<file path="src/rtl/uart_rx_cfg.sv">
// uart_rx_cfg: runtime-configurable UART receiver (5..MaxDataLength data bits, none/even/odd parity, 1/2 stop); optional break detect via UART_RX_BREAK_DET_EN.
// Frame is presented one cycle after the last stop-bit majority point; a completing frame is dropped with sticky o_overrun while a held frame is unaccepted.
module uart_rx_cfg #(
    parameter int SystemClockFreq = 50_000_000,
    parameter int BaudRate        = 115200,
    parameter int MaxDataLength   = 9,
    parameter int SyncStages      = 2
) (
    input  logic                     i_clk,
    input  logic                     i_rst_n,
    input  logic                     i_rx,
    input  logic [3:0]               i_cfg_data_len,
    input  logic                     i_cfg_parity_en,
    input  logic                     i_cfg_parity_even,
    input  logic                     i_cfg_two_stop,
    output logic [MaxDataLength-1:0] o_rx_data,
    output logic                     o_rx_valid,
    input  logic                     i_rx_ready,
    output logic                     o_parity_err,
    output logic                     o_frame_err,
`ifdef UART_RX_BREAK_DET_EN
    output logic                     o_break,
`endif
    output logic                     o_overrun,
    input  logic                     i_clr_overrun,
    output logic                     o_busy
);
    localparam int CPB   = SystemClockFreq / BaudRate;
    localparam int TENTH = CPB / 10;
    localparam int CW    = $clog2(CPB);
    localparam logic [CW-1:0] C_S0   = CW'(CPB / 2 - TENTH);
    localparam logic [CW-1:0] C_S1   = CW'(CPB / 2);
    localparam logic [CW-1:0] C_S2   = CW'(CPB / 2 + TENTH);
    localparam logic [CW-1:0] C_LAST = CW'(CPB - 1);

    typedef enum logic [2:0] {
        IDLE, START, DATA, PARITY, STOP1, STOP2, FRAME_RECOVER
    } state_t;

    state_t                   state;
    logic [SyncStages-1:0]    sync_q;
    logic                     rx;
    logic [CW-1:0]            cnt;
    logic                     s0, s1, maj_q;
    logic [3:0]               bit_idx, len_q, len_in;
    logic                     par_en_q, par_even_q, two_stop_q;
    logic [MaxDataLength-1:0] shreg;
    logic                     par_acc, perr, ferr, done;
    logic                     maj, at_s2, boundary, last_stop, ferr_fin;
`ifdef UART_RX_BREAK_DET_EN
    logic                     any_one;
`endif

    always_ff @(posedge i_clk or negedge i_rst_n) begin
        if (!i_rst_n) sync_q <= '1;
        else          sync_q <= {sync_q[SyncStages-2:0], i_rx};
    end
    assign rx = sync_q[SyncStages-1];

    // Majority is only meaningful at C_S2, where the third sample is the live rx.
    assign maj       = (s0 & s1) | (s0 & rx) | (s1 & rx);
    assign at_s2     = (cnt == C_S2);
    assign boundary  = (cnt == C_LAST);
    assign ferr_fin  = ferr | ~maj;
    assign last_stop = at_s2 && ((state == STOP1 && !two_stop_q) || state == STOP2);
    assign o_busy    = (state != IDLE);

    always_comb begin
        len_in = i_cfg_data_len;
        if (i_cfg_data_len < 4'd5 || i_cfg_data_len > 4'(MaxDataLength))
            len_in = 4'(MaxDataLength);
    end

    always_ff @(posedge i_clk or negedge i_rst_n) begin
        if (!i_rst_n) begin
            state      <= IDLE;
            cnt        <= '0;
            s0         <= 1'b1;
            s1         <= 1'b1;
            maj_q      <= 1'b1;
            bit_idx    <= '0;
            len_q      <= 4'(MaxDataLength);
            par_en_q   <= 1'b0;
            par_even_q <= 1'b0;
            two_stop_q <= 1'b0;
            shreg      <= '0;
            par_acc    <= 1'b0;
            perr       <= 1'b0;
            ferr       <= 1'b0;
            done       <= 1'b0;
`ifdef UART_RX_BREAK_DET_EN
            any_one    <= 1'b0;
`endif
        end else begin
            done <= 1'b0;
            if (state != IDLE) begin
                if (cnt == C_S0) s0 <= rx;
                if (cnt == C_S1) s1 <= rx;
                if (at_s2)       maj_q <= maj;
                cnt <= boundary ? '0 : cnt + CW'(1);
            end
            case (state)
                IDLE: if (!rx) begin
                    state      <= START;
                    cnt        <= '0;
                    len_q      <= len_in;
                    par_en_q   <= i_cfg_parity_en;
                    par_even_q <= i_cfg_parity_even;
                    two_stop_q <= i_cfg_two_stop;
                    shreg      <= '0;
                    bit_idx    <= '0;
                    par_acc    <= 1'b0;
                    perr       <= 1'b0;
                    ferr       <= 1'b0;
`ifdef UART_RX_BREAK_DET_EN
                    any_one    <= 1'b0;
`endif
                end
                START: begin
                    if (at_s2 && maj)  state <= IDLE;
                    else if (boundary) state <= DATA;
                end
                DATA: if (boundary) begin
                    shreg[bit_idx] <= maj_q;
                    par_acc        <= par_acc ^ maj_q;
`ifdef UART_RX_BREAK_DET_EN
                    any_one        <= any_one | maj_q;
`endif
                    if (bit_idx == len_q - 4'd1) state <= par_en_q ? PARITY : STOP1;
                    else                         bit_idx <= bit_idx + 4'd1;
                end
                PARITY: if (boundary) begin
                    perr  <= par_acc ^ maj_q ^ ~par_even_q;
`ifdef UART_RX_BREAK_DET_EN
                    any_one <= any_one | maj_q;
`endif
                    state <= STOP1;
                end
                STOP1, STOP2: begin
                    if (at_s2) begin
                        ferr <= ferr_fin;
`ifdef UART_RX_BREAK_DET_EN
                        any_one <= any_one | maj;
`endif
                    end
                    if (last_stop) begin
                        done  <= 1'b1;
                        cnt   <= '0;
                        state <= ferr_fin ? FRAME_RECOVER : IDLE;
                    end else if (boundary && state == STOP1) begin
                        state <= STOP2;
                    end
                end
                FRAME_RECOVER: begin
                    // Line must sit high for a full bit time before re-arming.
                    if (!rx)           cnt   <= '0;
                    else if (boundary) state <= IDLE;
                end
                default: state <= IDLE;
            endcase
        end
    end

    always_ff @(posedge i_clk or negedge i_rst_n) begin
        if (!i_rst_n) begin
            o_rx_data    <= '0;
            o_rx_valid   <= 1'b0;
            o_parity_err <= 1'b0;
            o_frame_err  <= 1'b0;
            o_overrun    <= 1'b0;
`ifdef UART_RX_BREAK_DET_EN
            o_break      <= 1'b0;
`endif
        end else begin
            if (done && (!o_rx_valid || i_rx_ready)) begin
                o_rx_data    <= shreg;
                o_parity_err <= perr;
                o_frame_err  <= ferr;
                o_rx_valid   <= 1'b1;
`ifdef UART_RX_BREAK_DET_EN
                o_break      <= ferr & ~any_one;
`endif
            end else if (o_rx_valid && i_rx_ready) begin
                o_rx_valid <= 1'b0;
            end
            if (done && o_rx_valid && !i_rx_ready) o_overrun <= 1'b1;
            else if (i_clr_overrun)                o_overrun <= 1'b0;
        end
    end
endmodule

</file>
<file path="config.mk">
export PLATFORM = ihp-sg13g2
export DESIGN_NAME = uart_rx_cfg
export DESIGN_NICKNAME = d
export VERILOG_FILES = /design/src/rtl/uart_rx_cfg.sv
export SDC_FILE = /design/constraint.sdc
export NUM_CORES = 1
export LEC_CHECK = 0
export BUFFER_PORTS_ARGS = -buffer_cell sg13g2_buf_2
export CAP_MARGIN = 20
export CORE_MARGIN = 35
export CORE_UTILIZATION = 40
export CTS_CLUSTER_SIZE = 6
export DETAILED_ROUTE_END_ITERATION = 7
export PLACE_DENSITY = 0.59
export SKIP_CTS_REPAIR_TIMING = 1
export SLEW_MARGIN = 5
export SYNTH_ARGS = -nofsm -noshare
export SYNTH_HDL_FRONTEND = slang
export SYNTH_SLANG_ARGS = --single-unit
export TNS_END_PERCENT = 20
</file>
<file path="constraint.sdc">
create_clock -name i_clk -period 1.6 [get_ports i_clk]
set_input_delay 0.32 -clock i_clk [delete_from_list [all_inputs] [get_ports i_clk]]
set_output_delay 0.32 -clock i_clk [all_outputs]
set_load 0.01 [all_outputs]
</file>
==> results.sh <==
export IMPL_end_kind="flip-flop"
export IMPL_htree_levels=3
export IMPL_crit_slowest_cell="a221oi_1"
export IMPL_grt_antenna_before_repair=0
export IMPL_finalNetCount=348
export IMPL_grt_max_degree=9
export IMPL_p_seq_frac=0.619
export IMPL_r2r_end="state[0]$_DFFE_PN0P_"
export IMPL_drv_fanout=0
export IMPL_arrival_ns=1.49
export IMPL_regToRegSetupSlack_ns=0.23
export IMPL_finalNonFillerCells=336
export IMPL_cts_tree="done"
export IMPL_setup_viol=0
export IMPL_stdcell_area_um2=5430
export IMPL_io_buffers=25
export IMPL_synth_most_common_cell="dfrbpq_1"
export IMPL_drt_total_wl_um=8370
export IMPL_cp_startpoint="cnt[6]$_DFF_PN0_"
export IMPL_fin_crit_sh=0.858
export IMPL_placed_area_um2=5290
export IMPL_slew_headroom=0.859
export IMPL_status="complete, no violations"
export IMPL_reg2reg_depth=5
export IMPL_gp_congestion=0.503
export IMPL_fin_tns_setup_ns=0
export IMPL_final_setup_skew_ns=0.00728
export IMPL_num_tap_cells=0
export IMPL_rr_startpoint="cnt[6]$_DFF_PN0_"
export IMPL_drt_iter0_markers=72
export IMPL_clk_latency_ns=0.23
export IMPL_synth_ff_type="dfrbpq_1"
export IMPL_synth_common_cells="dfrbpq_1 (54), o21ai_1 (42), nor2_1 (23)"
export IMPL_syn2layout_area_growth_pct=8.32
export IMPL_start_util=0.424
export IMPL_grt_pass1_vias=2139
export IMPL_hp_class="in2reg"
export IMPL_cts_clk_slew_worst_paths_ns=0.05
export IMPL_power_switching_mw=0.884
export IMPL_die_h_um=182
export IMPL_slew_violations=0
export IMPL_synth_top_area_cell="dfrbpq_1"
export IMPL_endpoint="state[0]$_DFFE_PN0P_"
export IMPL_cp_cell_sequence="nor3_2, nand4_1, buf_1, a221oi_1, mux2_1"
export IMPL_wl_per_cell_um=24.9
export IMPL_critPathKind="reg2reg"
export IMPL_max_freq_mhz=728
export IMPL_synth_seq_area_share=0.527
export IMPL_crit_path_max_incr_delay_ns=0.29
export IMPL_min_period_ns=1.37
export IMPL_synth_warnings=1
export IMPL_dieArea_um2=33100
export IMPL_cap_violations=0
export IMPL_yosys_area_top_type_share=0.527
export IMPL_cts_buffers_inserted=9
export IMPL_firstDrtPassIters=4
export IMPL_clockPowerShare=0.139
export IMPL_cp_max_fo=7
export IMPL_p_sw_frac=0.248
export IMPL_grt_pass1_wl_um=13300
export IMPL_hpwl_um=6490
export IMPL_fp_row_count=28
export IMPL_tightestPinTransition_ns=0.353
export IMPL_power_density_nw_per_um2=657
export IMPL_num_vias=2106
export IMPL_ios=26
export IMPL_die_width_um=182
export IMPL_placed_cells=325
export IMPL_synth_nets=298
export IMPL_syn_area_um2=5020
export IMPL_pwr_share_comb=0.242
export IMPL_hold_viol_final=0
export IMPL_vias_per_cell=6.27
export IMPL_grtUsageTotal=0.0343
export IMPL_drtAntennaViolNets=0
export IMPL_root_buffer="buf_4"
export IMPL_grt_remaining_overflow=0
export IMPL_core_um2=11800
export IMPL_worst_setup_path_start_kind="flip-flop"
export IMPL_intPower_mw=2.68
export IMPL_synth_seq_cells=54
export IMPL_clockBufferDepth=2
export IMPL_rsz0062_at_grt="false"
export IMPL_drive_gt1_frac=0.125
export IMPL_synthTopCellsByArea="dfrbpq_1 (53%), o21ai_1 (7.6%), mux2_1 (6.5%), nor2_1 (3.3%), nand2_1 (3.0%)"
export IMPL_syn_inst=286
export IMPL_fill_cells=703
export IMPL_synth_area_per_cell_um2=17.5
export IMPL_synthDistinctLibCells=33
export IMPL_cts_sinks=54
export IMPL_worstPathRequired_ns=1.72
export IMPL_ir_worst_vdd_uv=5110
export IMPL_route_detailed_drc=0
export IMPL_p_leak_nw=424
export IMPL_diodes=0
registers in the layout (all words and copies together) (netlist names), 2 cells and up:
signal and count:
bit_idx 4, cnt 9, len_q 4, o_rx_data 9
shreg 9, state 3, sync_q 2
power by group through the flow:
stage / combinational, mW / clock, mW / sequential (mW)
6_report: 0.864 / 0.497 / 2.21
5_1_grt: 0.964 / 0.564 / 2.23
4_1_cts: 0.864 / 0.522 / 2.21
3_5_place_dp: 0.860 / 0 / 2.24
3_3_place_gp: 0.858 / 0 / 2.23
2_1_floorplan: 0.722 / 0 / 2.20
worst max-delay path: cells and delay by family (launching register included):
| kind | cells | cell delay, ns |
|---|---|---|
| compound gates | 1 | 0.29 |
| buf+inv | 1 | 0.18 |
| mux | 1 | 0.22 |
| simple gates | 2 | 0.33 |
| flops | 1 | 0.25 |
stage by stage:
step | utilization | total power [mW] | hold WS (ns) | setup slack, ns
3_3_place_gp | 0.447 | 3.09 | 0.187 | 0.261
3_5_place_dp | 0.447 | 3.10 | 0.187 | 0.248
2_1_floorplan | - | 2.92 | 0.184 | 0.347
6_report | 0.459 | 3.57 | 0.187 | 0.227
4_1_cts | 0.459 | 3.60 | 0.171 | 0.243
5_1_grt | 0.459 | 3.76 | 0.162 | 0.0920
cells in the final DEF (no fill, tap or decap):
master / netlist / layout
buf_4: 3 / 9
dfrbpq_1: 54 / 54
nand4_1: 4 / 4
a221oi_1: 2 / 2
xnor2_1: 5 / 5
o21ai_1: 42 / 42
nor2_1: 23 / 23
buf_2: 1 / 27
and4_2: 1 / 1
inv_1: 9 / 11
buf_1: 5 / 23
mux2_1: 18 / 18
nor2_2: 1 / 1
nand3b_1: 2 / 2
nor3_1: 7 / 7
nor2b_1: 14 / 14
a21oi_1: 12 / 12
or2_2: 1 / 1
nand3_1: 7 / 7
nand2b_1: 11 / 11
or3_1: 1 / 1
nor4_1: 7 / 7
a22oi_1: 6 / 6
and2_1: 4 / 4
xor2_1: 7 / 7
and3_1: 1 / 1
inv_4: 1 / 1
or2_1: 4 / 4
nor3_2: 2 / 2
a21o_1: 7 / 7
or4_1: 1 / 1
nand2_1: 21 / 21
area by class of cell:
cell class	instances	area, µm²	area share
Clock buffer	9	131	0.0240
Clock inverter	2	10.9	0.00200
Inverter	10	59.9	0.0110
Multi-Input combinational cell	211	2180	0.400
Sequential cell	54	2650	0.487
Timing Repair Buffer	50	412	0.0758
logic make-up (layout without fill, tap and decap cells):
| group | count (synthesis) | count (layout) | synth area share |
|---|---|---|---|
| simple gates | 112 | 112 | 0.200 |
| xor+xnor | 12 | 12 | 0.0347 |
| buf+inv | 21 | 71 | 0.0391 |
| compound gates | 69 | 69 | 0.134 |
| flops | 54 | 54 | 0.527 |
| mux | 18 | 18 | 0.0651 |
worst min path at each step:
stage                              startpoint             endpoint  slack (ns)  cells past startpoint
final                                    i_rx  sync_q[0]$_DFF_PN1_        0.19                      2
after global routing                     i_rx  sync_q[0]$_DFF_PN1_        0.16                      2
after CTS                                i_rx  sync_q[0]$_DFF_PN1_        0.17                      2
after detailed placement  sync_q[0]$_DFF_PN1_  sync_q[1]$_DFF_PN1_        0.19                      0
after global placement    sync_q[0]$_DFF_PN1_  sync_q[1]$_DFF_PN1_        0.19                      0
after floorplan           sync_q[0]$_DFF_PN1_  sync_q[1]$_DFF_PN1_        0.18                      0
per-layer routing:
layer | global-route usage | wire length [µm] | up-vias
Metal5 | 0 | 0 | -
Metal1 | - | - | 1140
Metal4 | 0 | 212 | 0
Metal3 | 0.0648 | 4390 | 36
Metal2 | 0.0730 | 3770 | 930
(Power assumes the default switching activity.)
